This run uses the IHP SG13G2 PDK with a modified .lib file. The gates' delay, capacitance and power values were changed, so the results differ from those of the original IHP SG13G2. The other PDK files (.lef, .gds, wire RC) are unchanged.

$ cat config.mk
export PLATFORM = ihp-sg13g2
export DESIGN_NAME = coincidence_output_arbiter
export DESIGN_NICKNAME = d
export VERILOG_FILES = /design/src/rtl/coincidence_output_arbiter.sv
export SDC_FILE = /design/constraint.sdc
export NUM_CORES = 2
export LEC_CHECK = 0
export BUFFER_PORTS_ARGS = -buffer_cell sg13g2_buf_2
export CORE_AREA = 18 18 426 733
export CTS_CLUSTER_SIZE = 5
export DETAILED_ROUTE_END_ITERATION = 7
export DIE_AREA = 0 0 444 751
export GPL_TIMING_DRIVEN = 1
export LIB_FILES = /design/modified/sg13g2_stdcell_typ_1p20V_25C.lib
export PLACE_DENSITY_LB_ADDON = 0.1
export RECOVER_POWER = 25
export SETUP_SLACK_MARGIN = 0.05
export SYNTH_ARGS = -nofsm -noshare
export SYNTH_HDL_FRONTEND = slang
export SYNTH_SLANG_ARGS = --single-unit
$ cat constraint.sdc
create_clock -name clk -period 1.3 [get_ports clk]
set_input_delay 0.065 -clock clk [delete_from_list [all_inputs] [get_ports clk]]
set_output_delay 0.065 -clock clk [all_outputs]
set_load 0.02 [all_outputs]
$ cat src/rtl/coincidence_output_arbiter.sv
// coincidence_output_arbiter: round-robin merge of per-channel coincidence records
// into one registered valid/ready stream, with saturating stats and overflow flags.
module coincidence_output_arbiter #(
   parameter int NUM_CH      = 4,
   parameter int CH_ID_WIDTH = 2,
   parameter int DATA_WIDTH  = 256
) (
   input  logic                         clk,
   input  logic                         rst,
   input  logic                         enable,
   input  logic                         clr_stats,
   input  logic [NUM_CH*DATA_WIDTH-1:0] ch_data,
   input  logic [NUM_CH-1:0]            ch_en,
   output logic [DATA_WIDTH-1:0]        odata,
   output logic [CH_ID_WIDTH-1:0]       odata_ch,
   output logic                         odata_valid,
   input  logic                         odata_ready,
   output logic [NUM_CH-1:0]            overflow_flags,
   output logic [31:0]                  event_count,
   output logic [15:0]                  drop_count
);
   typedef enum logic {S_IDLE, S_OUT} state_t;
   state_t state, state_n;
   logic [NUM_CH-1:0] pending, cap, drop;
   logic [DATA_WIDTH-1:0] hold [NUM_CH];
   logic [CH_ID_WIDTH-1:0] ptr, win;
   logic found, grant, xfer;
   logic [4:0] ndrop;
   logic [16:0] dsum;
   // lowest pending channel overall, then overridden by the lowest one at or above ptr
   always_comb begin
      win = '0;
      found = 1'b0;
      for (int k = NUM_CH - 1; k >= 0; k--)
         if (pending[k]) begin
            win = CH_ID_WIDTH'(k);
            found = 1'b1;
         end
      for (int k = NUM_CH - 1; k >= 0; k--)
         if (pending[k] && CH_ID_WIDTH'(k) >= ptr) win = CH_ID_WIDTH'(k);
   end
   always_comb begin
      grant = found && (state == S_IDLE || odata_ready);
      xfer = state == S_OUT && odata_ready;
      state_n = grant ? S_OUT : xfer ? S_IDLE : state;
      for (int k = 0; k < NUM_CH; k++) begin
         cap[k] = enable && ch_en[k] && (!pending[k] || (grant && win == CH_ID_WIDTH'(k)));
         drop[k] = enable && ch_en[k] && !cap[k];
      end
      ndrop = 5'($countones(drop));
      dsum = {1'b0, drop_count} + 17'(ndrop);
   end
   assign odata_valid = state == S_OUT;
   always_ff @(posedge clk or negedge rst)
      if (!rst) state <= S_IDLE;
      else state <= state_n;
   always_ff @(posedge clk)
      for (int k = 0; k < NUM_CH; k++)
         if (cap[k]) hold[k] <= ch_data[k*DATA_WIDTH +: DATA_WIDTH];
   always_ff @(posedge clk or negedge rst)
      if (!rst) begin
         pending <= '0;
         ptr <= '0;
         odata <= '0;
         odata_ch <= '0;
         overflow_flags <= '0;
         event_count <= '0;
         drop_count <= '0;
      end else begin
         if (grant) begin
            odata <= hold[win];
            odata_ch <= win;
            ptr <= CH_ID_WIDTH'((int'(win) + 1) % NUM_CH);
         end
         for (int k = 0; k < NUM_CH; k++)
            if (cap[k]) pending[k] <= 1'b1;
            else if (grant && win == CH_ID_WIDTH'(k)) pending[k] <= 1'b0;
         event_count <= clr_stats ? '0 : (xfer && event_count != '1) ? event_count + 32'd1 : event_count;
         drop_count <= clr_stats ? '0 : dsum[16] ? 16'hFFFF : dsum[15:0];
         overflow_flags <= clr_stats ? '0 : overflow_flags | drop;
      end
endmodule
$ cat ihp-sg13g2_excerpts/config.mk
# From ihp-sg13g2/config.mk (excerpt)
# The design's config.mk overrides what is set with ?=.
export DONT_USE_CELLS += \
sg13g2_lgcp_1 \
sg13g2_sighold \
sg13g2_slgcp_1 \
sg13g2_dfrbp_2
export IO_PLACER_V ?= Metal2
export IO_PLACER_H ?= Metal3
export CORE_MARGIN ?= 17.5
export PLACE_DENSITY ?= 0.65
export MIN_ROUTING_LAYER    ?= Metal2
export MAX_ROUTING_LAYER    ?= Metal5
$ cat ihp-sg13g2_excerpts/tech.lef
# From ihp-sg13g2/lef/sg13g2_tech.lef (excerpt)
LAYER Metal1
  TYPE ROUTING ;
  DIRECTION HORIZONTAL ;
  PITCH 0.42 ;
  WIDTH 0.16 ;
END Metal1
LAYER Metal2
  TYPE ROUTING ;
  DIRECTION VERTICAL ;
  PITCH 0.48 ;
  WIDTH 0.20 ;
END Metal2
LAYER Metal3
  TYPE ROUTING ;
  DIRECTION HORIZONTAL ;
  PITCH 0.42 ;
  WIDTH 0.20 ;
END Metal3
LAYER Metal4
  TYPE ROUTING ;
  DIRECTION VERTICAL ;
  PITCH 0.48 ;
  WIDTH 0.20 ;
END Metal4
LAYER Metal5
  TYPE ROUTING ;
  DIRECTION HORIZONTAL ;
  PITCH 0.42 ;
  WIDTH 0.20 ;
END Metal5
# From ihp-sg13g2/lef/sg13g2_stdcell.lef (excerpt)
SITE CoreSite
  CLASS CORE ;
  SIZE 0.48 BY 3.78 ;
END CoreSite
$ cat ihp-sg13g2_excerpts/setRC.tcl
# From ihp-sg13g2/setRC.tcl (excerpt)
# Resistance in kohm and capacitance in pF, per um of wire. Final timing uses extracted values instead.
set_layer_rc -layer Metal2 -resistance 2.53519E-03 -capacitance 1.69121E-04
set_layer_rc -layer Metal3 -resistance 1.54329E-03 -capacitance 1.82832E-04
set_layer_rc -layer Metal4 -resistance 6.31424E-04 -capacitance 1.66454E-04
set_layer_rc -layer Metal5 -resistance 6.84051E-04 -capacitance 8.57431E-05
set_wire_rc -signal -resistance 2.07259E-03 -capacitance 1.73072E-04
set_wire_rc -clock -resistance 2.48603E-03 -capacitance 1.44812E-04
$ cat ihp-sg13g2_excerpts/modified/cells.lib
/* Modified .lib (not the original IHP SG13G2 values) */
/* Excerpt of the modified library that the flow read. Cells: for some kinds of gate, the type with
   the most instances after synthesis. Some cells of the worst setup path after synthesis are
   included. Delay tables are given for some arcs of that path, cut to the rows and columns near its
   slews and loads. Of an arc's conditions, only those that set its delay on the path are kept. The
   other tables are samples, cut to their first index points. Other cells, attributes and tables are
   omitted. */
/* /design/modified/sg13g2_stdcell_typ_1p20V_25C.lib (modified) */
library (sg13g2_stdcell_typ_1p20V_25C) {
  delay_model : table_lookup;
  capacitive_load_unit (1,pf);
  leakage_power_unit : "1pW";
  time_unit : "1ns";
  voltage_unit : "1V";
  nom_voltage : 1.2;
  power_lut_template (POWER_7x7ds1) {
    variable_1 : input_transition_time;
    variable_2 : total_output_net_capacitance;
  }
  lu_table_template (TIMING_DELAY_7x7ds1) {
    variable_1 : input_net_transition;
    variable_2 : total_output_net_capacitance;
  }
  power_lut_template (passive_POWER_7x1ds1) {
    variable_1 : input_transition_time;
  }
  cell (sg13g2_a21oi_1) {
    area : 9.072;
    cell_leakage_power : 74.41;
    pin (Y) {
      direction : "output";
      function : "!((A1*A2)+B1)";
      timing () {
        related_pin : "A2";
        timing_sense : negative_unate;
        timing_type : combinational;
        cell_fall (TIMING_DELAY_7x7ds1) {
          index_1 ("0.0186, 0.0966");
          index_2 ("0.001, 0.0234");
          values ( \
            "0.029734, 0.0940052", \
            "0.0493171, 0.119396" \
          );
        }
      }
    }
    pin (A1) {
      direction : "input";
      capacitance : 0.00334545;
    }
    pin (A2) {
      direction : "input";
      capacitance : 0.00338493;
    }
    pin (B1) {
      direction : "input";
      capacitance : 0.0031949;
    }
  }
  cell (sg13g2_and2_1) {
    area : 9.072;
    cell_leakage_power : 104.584;
    pin (X) {
      direction : "output";
      function : "(A*B)";
    }
    pin (A) {
      direction : "input";
      capacitance : 0.00213575;
    }
    pin (B) {
      direction : "input";
      capacitance : 0.00213034;
    }
  }
  cell (sg13g2_and4_1) {
    area : 14.5152;
    pin (X) {
      direction : "output";
      function : "(A*B*C*D)";
      timing () {
        related_pin : "C";
        timing_sense : positive_unate;
        timing_type : combinational;
        cell_rise (TIMING_DELAY_7x7ds1) {
          index_1 ("0.0186, 0.0966");
          index_2 ("0.001, 0.0234, 0.039");
          values ( \
            "0.120753, 0.194814, 0.234971", \
            "0.145947, 0.220265, 0.260706" \
          );
        }
      }
    }
    pin (A) {
      direction : "input";
      capacitance : 0.00199061;
    }
    pin (B) {
      direction : "input";
      capacitance : 0.00209646;
    }
    pin (C) {
      direction : "input";
      capacitance : 0.0020926;
    }
    pin (D) {
      direction : "input";
      capacitance : 0.00209929;
    }
  }
  cell (sg13g2_buf_1) {
    area : 7.2576;
    cell_leakage_power : 68.3965;
    pin (X) {
      direction : "output";
      function : "A";
    }
    pin (A) {
      direction : "input";
      capacitance : 0.00258026;
    }
  }
  cell (sg13g2_buf_4) {
    area : 14.5152;
    pin (X) {
      direction : "output";
      function : "A";
      timing () {
        related_pin : "A";
        timing_sense : positive_unate;
        timing_type : combinational;
        cell_fall (TIMING_DELAY_7x7ds1) {
          index_1 ("0.0186, 0.0966");
          index_2 ("0.001, 0.0936, 0.156");
          values ( \
            "0.0355934, 0.0721882, 0.0923736", \
            "0.0569117, 0.0940813, 0.114356" \
          );
        }
      }
    }
    pin (A) {
      direction : "input";
      capacitance : 0.00422045;
    }
  }
  cell (sg13g2_dfrbpq_1) {
    area : 48.9888;
    cell_leakage_power : 393.097;
    pin (Q) {
      direction : "output";
      function : "IQ";
      timing () {
        related_pin : "CLK";
        timing_sense : non_unate;
        timing_type : rising_edge;
        cell_rise (TIMING_DELAY_7x7ds1) {
          index_1 ("0.0186, 0.0966");
          index_2 ("0.0234, 0.039");
          values ( \
            "0.126287, 0.150977", \
            "0.14803, 0.172786" \
          );
        }
      }
    }
    pin (CLK) {
      direction : "input";
      capacitance : 0.00326822;
      internal_power () {
        rise_power (passive_POWER_7x1ds1) {
          index_1 ("0.0186, 0.0966");
          values ( \
            "0.00883744, 0.0085284" \
          );
        }
      }
    }
    pin (D) {
      direction : "input";
      capacitance : 0.00167515;
    }
    pin (RESET_B) {
      direction : "input";
      capacitance : 0.00600226;
    }
    ff (IQ,IQN) {
      clear : "RESET_B'";
      clocked_on : "CLK";
      next_state : "D";
    }
  }
  cell (sg13g2_inv_1) {
    area : 5.4432;
    cell_leakage_power : 57.9629;
    pin (Y) {
      direction : "output";
      function : "!(A)";
      timing () {
        related_pin : "A";
        timing_sense : negative_unate;
        timing_type : combinational;
        cell_rise (TIMING_DELAY_7x7ds1) {
          index_1 ("0.0186, 0.0966, 0.174");
          index_2 ("0.001, 0.0234, 0.039");
          values ( \
            "0.0119275, 0.0492402, 0.0743195", \
            "0.0231034, 0.0738798, 0.0999584", \
            "0.0286864, 0.0933974, 0.122517" \
          );
        }
      }
    }
    pin (A) {
      direction : "input";
      capacitance : 0.00298215;
    }
  }
  cell (sg13g2_mux2_1) {
    area : 18.144;
    cell_leakage_power : 187.218;
    pin (X) {
      direction : "output";
      function : "(!S*A0)+(S*A1)";
      timing () {
        related_pin : "A0";
        timing_sense : positive_unate;
        timing_type : combinational;
        cell_rise (TIMING_DELAY_7x7ds1) {
          index_1 ("0.0186, 0.0966, 0.174");
          index_2 ("0.001, 0.0234, 0.039");
          values ( \
            "0.049768, 0.0942547, 0.122218", \
            "0.0721395, 0.116836, 0.14486", \
            "0.0873632, 0.132622, 0.160736" \
          );
        }
      }
      internal_power () {
        related_pin : "S";
        rise_power (POWER_7x7ds1) {
          index_1 ("0.0186, 0.0966, 0.174");
          index_2 ("0.001, 0.0234");
          values ( \
            "0.00998445, 0.0104031", \
            "0.00988397, 0.0102814", \
            "0.00984965, 0.0101692" \
          );
        }
      }
    }
    pin (A0) {
      direction : "input";
      capacitance : 0.00264152;
    }
    pin (A1) {
      direction : "input";
      capacitance : 0.00274038;
    }
    pin (S) {
      direction : "input";
      capacitance : 0.00479779;
    }
  }
  cell (sg13g2_nand2_1) {
    area : 7.2576;
    cell_leakage_power : 79.6207;
    pin (Y) {
      direction : "output";
      function : "!(A*B)";
      timing () {
        related_pin : "A";
        timing_sense : negative_unate;
        timing_type : combinational;
        cell_rise (TIMING_DELAY_7x7ds1) {
          index_1 ("0.0186, 0.0966");
          index_2 ("0.001, 0.0234, 0.039");
          values ( \
            "0.0159026, 0.0608022, 0.0910672", \
            "0.0305939, 0.0906591, 0.122004" \
          );
        }
      }
      internal_power () {
        related_pin : "B";
        rise_power (POWER_7x7ds1) {
          index_1 ("0.0186, 0.0966, 0.174");
          index_2 ("0.001, 0.0234, 0.039");
          values ( \
            "0.00191815, 0.00206323, 0.00203896", \
            "0.00176814, 0.00192937, 0.00193448", \
            "0.00188254, 0.00186873, 0.00190522" \
          );
        }
      }
    }
    pin (A) {
      direction : "input";
      capacitance : 0.00225103;
    }
    pin (B) {
      direction : "input";
      capacitance : 0.00232293;
    }
  }
  cell (sg13g2_nor2_1) {
    area : 7.2576;
    cell_leakage_power : 53.9003;
    pin (Y) {
      direction : "output";
      function : "!(A+B)";
      timing () {
        related_pin : "B";
        timing_sense : negative_unate;
        timing_type : combinational;
        cell_rise (TIMING_DELAY_7x7ds1) {
          index_1 ("0.0186, 0.0966");
          index_2 ("0.001, 0.0234");
          values ( \
            "0.0216207, 0.102409", \
            "0.0355742, 0.123945" \
          );
        }
      }
    }
    pin (A) {
      direction : "input";
      capacitance : 0.00294946;
    }
    pin (B) {
      direction : "input";
      capacitance : 0.00283149;
    }
  }
  cell (sg13g2_o21ai_1) {
    area : 9.072;
    cell_leakage_power : 106.378;
    pin (Y) {
      direction : "output";
      function : "!((A1+A2)*B1)";
      timing () {
        related_pin : "A1";
        timing_sense : negative_unate;
        timing_type : combinational;
        cell_rise (TIMING_DELAY_7x7ds1) {
          index_1 ("0.0186, 0.0966, 0.174");
          index_2 ("0.001, 0.0234");
          values ( \
            "0.0661731, 0.221391", \
            "0.0943948, 0.253472", \
            "0.112745, 0.280927" \
          );
        }
      }
    }
    pin (A1) {
      direction : "input";
      capacitance : 0.0028321;
    }
    pin (A2) {
      direction : "input";
      capacitance : 0.0028061;
    }
    pin (B1) {
      direction : "input";
      capacitance : 0.00269609;
    }
  }
  cell (sg13g2_or2_1) {
    area : 9.072;
    cell_leakage_power : 119.491;
    pin (X) {
      direction : "output";
      function : "(A+B)";
      timing () {
        related_pin : "A";
        timing_sense : positive_unate;
        timing_type : combinational;
        cell_rise (TIMING_DELAY_7x7ds1) {
          index_1 ("0.0186, 0.0966, 0.174");
          index_2 ("0.001, 0.0234");
          values ( \
            "0.0496027, 0.10766", \
            "0.0823068, 0.140825", \
            "0.103397, 0.16268" \
          );
        }
      }
    }
    pin (A) {
      direction : "input";
      capacitance : 0.00237;
    }
    pin (B) {
      direction : "input";
      capacitance : 0.00220524;
    }
  }
  cell (sg13g2_tiehi) {
    area : 7.2576;
    cell_leakage_power : 70.26;
    pin (L_HI) {
      direction : "output";
      function : "1";
    }
  }
  cell (sg13g2_xnor2_1) {
    area : 14.5152;
    cell_leakage_power : 194.767;
    pin (Y) {
      direction : "output";
      function : "!(A^B)";
      timing () {
        related_pin : "B";
        timing_sense : positive_unate;
        timing_type : combinational;
        when : "A";
        cell_fall (TIMING_DELAY_7x7ds1) {
          index_1 ("0.0186, 0.0966");
          index_2 ("0.001, 0.0234");
          values ( \
            "0.0568325, 0.12892", \
            "0.0821268, 0.156121" \
          );
        }
      }
    }
    pin (A) {
      direction : "input";
      capacitance : 0.00528448;
    }
    pin (B) {
      direction : "input";
      capacitance : 0.00478301;
    }
  }
}
Results with the modified .lib:
# The excerpt's cells in the synthesized netlist
[synth_cell_usage]
columns = ["cell", "count", "total_area_um2"]
rows = [
  ["dfrbpq_1", 1341, 65694.0],
  ["mux2_1", 1027, 18633.9],
  ["nand2_1", 802, 5820.6],
  ["buf_1", 328, 2380.5],
  ["a21oi_1", 282, 2558.3],
  ["o21ai_1", 270, 2449.4],
  ["nor2_1", 48, 348.4],
  ["xnor2_1", 22, 319.3],
  ["inv_1", 17, 92.5],
  ["and2_1", 9, 81.6],
  ["and4_1", 8, 116.1],
  ["buf_4", 8, 116.1],
  ["or2_1", 4, 36.3],
  ["tiehi", 1, 7.3],
  ["other types (20)", 389, 5232.7],
  ["all cells", 4556, 103887.0],
]

# Worst setup path after synthesis, arc by arc
# Ideal clock, no wire load.
[synth_launch]
path_kind = "register to register"
launch_clk_at_ns = 0.0000
[synth_path_arcs]
columns = ["cell", "pins", "edge_in_out", "input_slew_ns", "fanout", "output_load_pF", "arc_delay_ns", "out_arrival_ns"]
rows = [
  ["dfrbpq_1", "CLK -> Q", "rise -> rise", 0.0000, 4, 0.0297, 0.1311, 0.1311],
  ["and2_1", "A -> X", "rise -> rise", 0.0732, 1, 0.0030, 0.0847, 0.2158],
  ["buf_2", "A -> X", "rise -> rise", 0.0252, 5, 0.0114, 0.0429, 0.2587],
  ["and4_1", "D -> X", "rise -> rise", 0.0202, 1, 0.0030, 0.1315, 0.3902],
  ["buf_2", "A -> X", "rise -> rise", 0.0351, 3, 0.0068, 0.0416, 0.4318],
  ["and4_1", "C -> X", "rise -> rise", 0.0154, 1, 0.0030, 0.1264, 0.5582],
  ["buf_2", "A -> X", "rise -> rise", 0.0351, 4, 0.0090, 0.0435, 0.6017],
  ["and4_1", "D -> X", "rise -> rise", 0.0178, 1, 0.0034, 0.1320, 0.7338],
  ["a21oi_1", "A2 -> Y", "rise -> fall", 0.0370, 1, 0.0040, 0.0433, 0.7770],
  ["buf_4", "A -> X", "fall -> fall", 0.0329, 9, 0.0222, 0.0479, 0.8250],
  ["and3_1", "C -> X", "fall -> fall", 0.0184, 1, 0.0040, 0.0685, 0.8935],
  ["buf_4", "A -> X", "fall -> fall", 0.0227, 8, 0.0202, 0.0443, 0.9378],
  ["and4_1", "D -> X", "fall -> fall", 0.0174, 1, 0.0048, 0.0756, 1.0134],
  ["xnor2_1", "B -> Y", "fall -> fall", 0.0262, 1, 0.0028, 0.0650, 1.0784],
  ["nor2_1", "B -> Y", "fall -> rise", 0.0327, 1, 0.0017, 0.0266, 1.1049],
]
[synth_capture]
arrival_time_ns = 1.1049
t_required_ns = 1.2336
path_slack_ns = 0.1287

Results with the modified .lib:
==> impl_metrics.py <==
metrics = {
    "outcome": {
        "outcome": "completed",
    },
    "timing": {
        "finalSetupTns_ns": 0,
        "pins_over_their_fanout_limit": 0,
        "final-max-slew-violation-count": 0,
        "skew_ns": 0.00989,
        "period_minus_slack_ns": 1.22,
        "finalCritPeriodShare_pct": 94.1,
        "hold_violations": 0,
        "max_clock_freq_mhz": 818,
        "max_slew.worst_pin.slew_ns": 0.441,
        "timing.slew.headroom_pct": 82.4,
        "rsz0062_at_grt": "true",
        "setup-violations-final": 0,
    },
    "critical_path": {
        "regToRegEndpoint": "event_count[13]",
        "critical_path.startpoint": "event_count[9]",
        "critical_path_arrival_ns": 1.39,
        "timing.rr.start": "event_count[9]",
        "critPathMaxFanout": 8,
        "worstSetupStartpointType": "flip-flop",
        "cp.required_ns": 1.47,
        "path_class": "reg -> reg",
        "worst-r2r-setup-slack_ns": 0.08,
        "r2r_cells": 9,
        "setup.worst_path.end_class": "flip-flop",
    },
    "die": {
        "tapCellCount": 0,
        "core_um2": 290000,
        "die-area_um2": 333000,
        "placement_rows": 188,
        "initial_core_utilization_pct": 35.9,
        "die-height_um": 751,
        "num_io_pins": 1344,
        "die_width_um": 444,
    },
    "global_routing": {
        "grt_use_total_pct": 12.7,
        "grt_antenna_before_repair": 12,
        "grt_use_metal4_pct": 0.540,
        "metal2_track_utilization_from_global_routing_pct": 28.6,
        "fraction_of_metal3_tracks_used_by_global_routing_pct": 22.0,
        "grt_first_pass_wirelength_mm": 464,
        "grt_remaining_overflow": 0,
        "global_route.peak_usage_layer": "Metal2",
        "vias_in_the_first_global_route": 51981,
        "grt_max_degree": 9,
    },
    "logic_synthesis": {
        "synth_cells": 4556,
        "synth_top_cells_by_area": "sg13g2_dfrbpq_1 (63%), sg13g2_mux2_1 (18%), sg13g2_nand2_1 (5.6%), sg13g2_a221oi_1 (3.6%), sg13g2_a21oi_1 (2.5%)",
        "synthMostInstantiatedCell": "sg13g2_dfrbpq_1",
        "post-synth-top-area-cell": "sg13g2_dfrbpq_1",
        "synth.top_cells.by_count": "sg13g2_dfrbpq_1 (1,341), sg13g2_mux2_1 (1,027), sg13g2_nand2_1 (802)",
        "part_of_the_yosys_area_used_for_sequential_elements_pct": 63.2,
        "synth_seq_cells": 1341,
        "synth.distinct_cells": 34,
        "yosysTopAreaCellShare_pct": 63.2,
        "synthesis.area_um2": 104000,
        "yosys_warnings": 1,
        "dominantRegCellSynth": "sg13g2_dfrbpq_1",
        "syn-mean-instance-area_um2": 22.8,
    },
    "layout": {
        "fillerInstances": 14582,
        "area_growth_pct": 56.0,
        "finalNetCount": 9694,
        "multi_input_area_um2": 35400,
        "fin_cells": 8714,
        "stdcell_area_um2": 162000,
        "drive_above_1_share_pct": 20.2,
        "sequential_cell_area_um2": 65700,
    },
    "drt": {
        "dr.first_iter.drc_count": 3022,
        "dr.pass1.iters": 5,
        "detail_route.vias_per_cell": 5.63,
        "post-route-drc-count": 0,
        "vias": 49048,
        "postRouteWirelength_mm": 340,
        "drt.antenna.violating_nets": 0,
        "wl_per_cell_um": 39.0,
    },
    "clock_tree": {
        "tritoncts.num_buffers": 342,
        "htree_num_levels": 6,
        "clock_tree.buffer_depth": 4,
        "cts_tree": "built",
        "clock_sinks": 1341,
        "cts.clk_slew.worst_paths_ns": 0.01,
        "clock-root-buffer": "sg13g2_buf_16",
        "worstSkewPairLatency_ns": 0.24,
    },
    "power": {
        "p_sw_share_pct": 25.4,
        "cell_internal_pwr_mw": 154,
        "power.static_leakage_nw": 10300,
        "p_per_area_nw_per_um2": 1270,
        "p_seq_share_pct": 35.8,
        "switching_power_mw": 52.4,
        "total_power_mw": 206,
        "vdd.ir_drop.worst_mv": 74.4,
        "power.share.combinational_pct": 25.5,
        "clock_power_share_pct": 38.7,
    },
    "worst_hold_path": {
        "hold_path_startpoint": "clr_stats",
        "hold_path_class": "in -> reg",
        "timing.hold.worst_path_depth": 3,
        "hold_end": "event_count[28]",
    },
    "run": {
        "drv_cap": 0,
    },
    "placement": {
        "detailed_place.area_um2": 126000,
        "detailedPlacementHpwl_mm": 269,
        "port-buffer-count": 1343,
        "routabilityCongestion": 0.641,
        "post-place-cells": 7191,
    },
}
-- routing by layer --
metal	routed length, um	vias to the layer above
Metal1	-	24640
Metal2	164000	23082
Metal3	163000	1292
Metal4	11800	34
Metal5	550	-
-- cell families after synthesis --
kind of cell / count (synthesis) / share of synthesized area, %
AOI/OAI and AO/OA: 823 / 8.59
other: 1 / 0.00699
and+or+nand+nor: 945 / 6.87
buffers and inverters: 378 / 2.79
muxes: 1027 / 17.9
xor gates and xnor gates: 41 / 0.573
DFF: 1341 / 63.2
-- how the worst max path moves through the flow --
stage / endpoint / slack (ns)
2_1_floorplan: event_count[13] / 0.13
5_1_grt: drop_count[0] / 0.03
6_report: event_count[13] / 0.08
3_5_place_dp: drop_count[7] / 0.01
4_1_cts: odata[155] / 0.05
3_3_place_gp: drop_count[10] / 0.02
-- metrics by stage --
stage                     utilization [%]  hold WS, ns  worst slack, ns
after global placement               43.6        0.160           0.0227
final                                56.0        0.144           0.0772
after floorplan                         -        0.120            0.129
after global routing                 56.0    -0.000120           0.0285
after CTS                            55.9     0.000146           0.0511
after detailed placement             43.6        0.159           0.0131
-- sequential cells by signal (all words and copies together), names as in the netlist --
name,cells
odata,256
ptr,2
event_count,32
drop_count,16
overflow_flags,4
hold,1024
odata_valid,1
pending,4
odata_ch,2
-- layout make-up --
cell class              instances  share of cell area, %
diodes                          2                0.00672
clock inverters                 1                0.00336
multi-input cells            2836                   21.8
flip-flops and latches       1341                   40.5
tie cells                    1024                   4.59
clock buffers                 394                   11.0
inverters                      17                 0.0571
repair buffers               3099                   22.0
-- power by group through the flow --
stage               Combinational (mW)  Clock [mW]  Sequential [mW]
finish                            52.7        79.9             73.8
global placement                  49.2           0             73.8
floorplan                         28.2           0             72.6
global route                      57.7        81.8             75.3
detailed placement                49.6           0             74.0
CTS                               52.9        79.9             73.9
-- cell usage in the layout (no fill, tap or decap), types with 38 or more instances in the layout --
cell type	Yosys	final
sg13g2_o21ai_1	270	270
sg13g2_buf_2	21	1275
sg13g2_nand2_1	802	801
sg13g2_buf_16	1	393
sg13g2_tiehi	1	1024
sg13g2_a21oi_1	282	273
sg13g2_a221oi_1	259	259
sg13g2_dfrbpq_1	1341	1339
sg13g2_nor2_1	48	48
sg13g2_buf_4	8	38
sg13g2_mux2_1	1027	1027
sg13g2_buf_1	328	643
sg13g2_dlygate4sd3_1	0	1116
-- critical path: stages, from the launching register on --
cell and delay, ns:
sg13g2_dfrbpq_1 0.12, sg13g2_and2_1 0.12, sg13g2_and4_1 0.18, sg13g2_and4_1 0.18, sg13g2_and4_1 0.16, sg13g2_a21oi_1 0.07
sg13g2_and3_2 0.13, sg13g2_and4_1 0.10, sg13g2_xnor2_1 0.07, sg13g2_nor2_1 0.03
-- timing repair --
action,CTS,global route
endpoints found under the setup margin,10,208
setup buffers,1,9
pin swaps,1,11
hold buffers,1091,25
gates resized for setup,1,45
endpoints found under the hold margin,1063,25
Power figures use the tool's default switching activity.
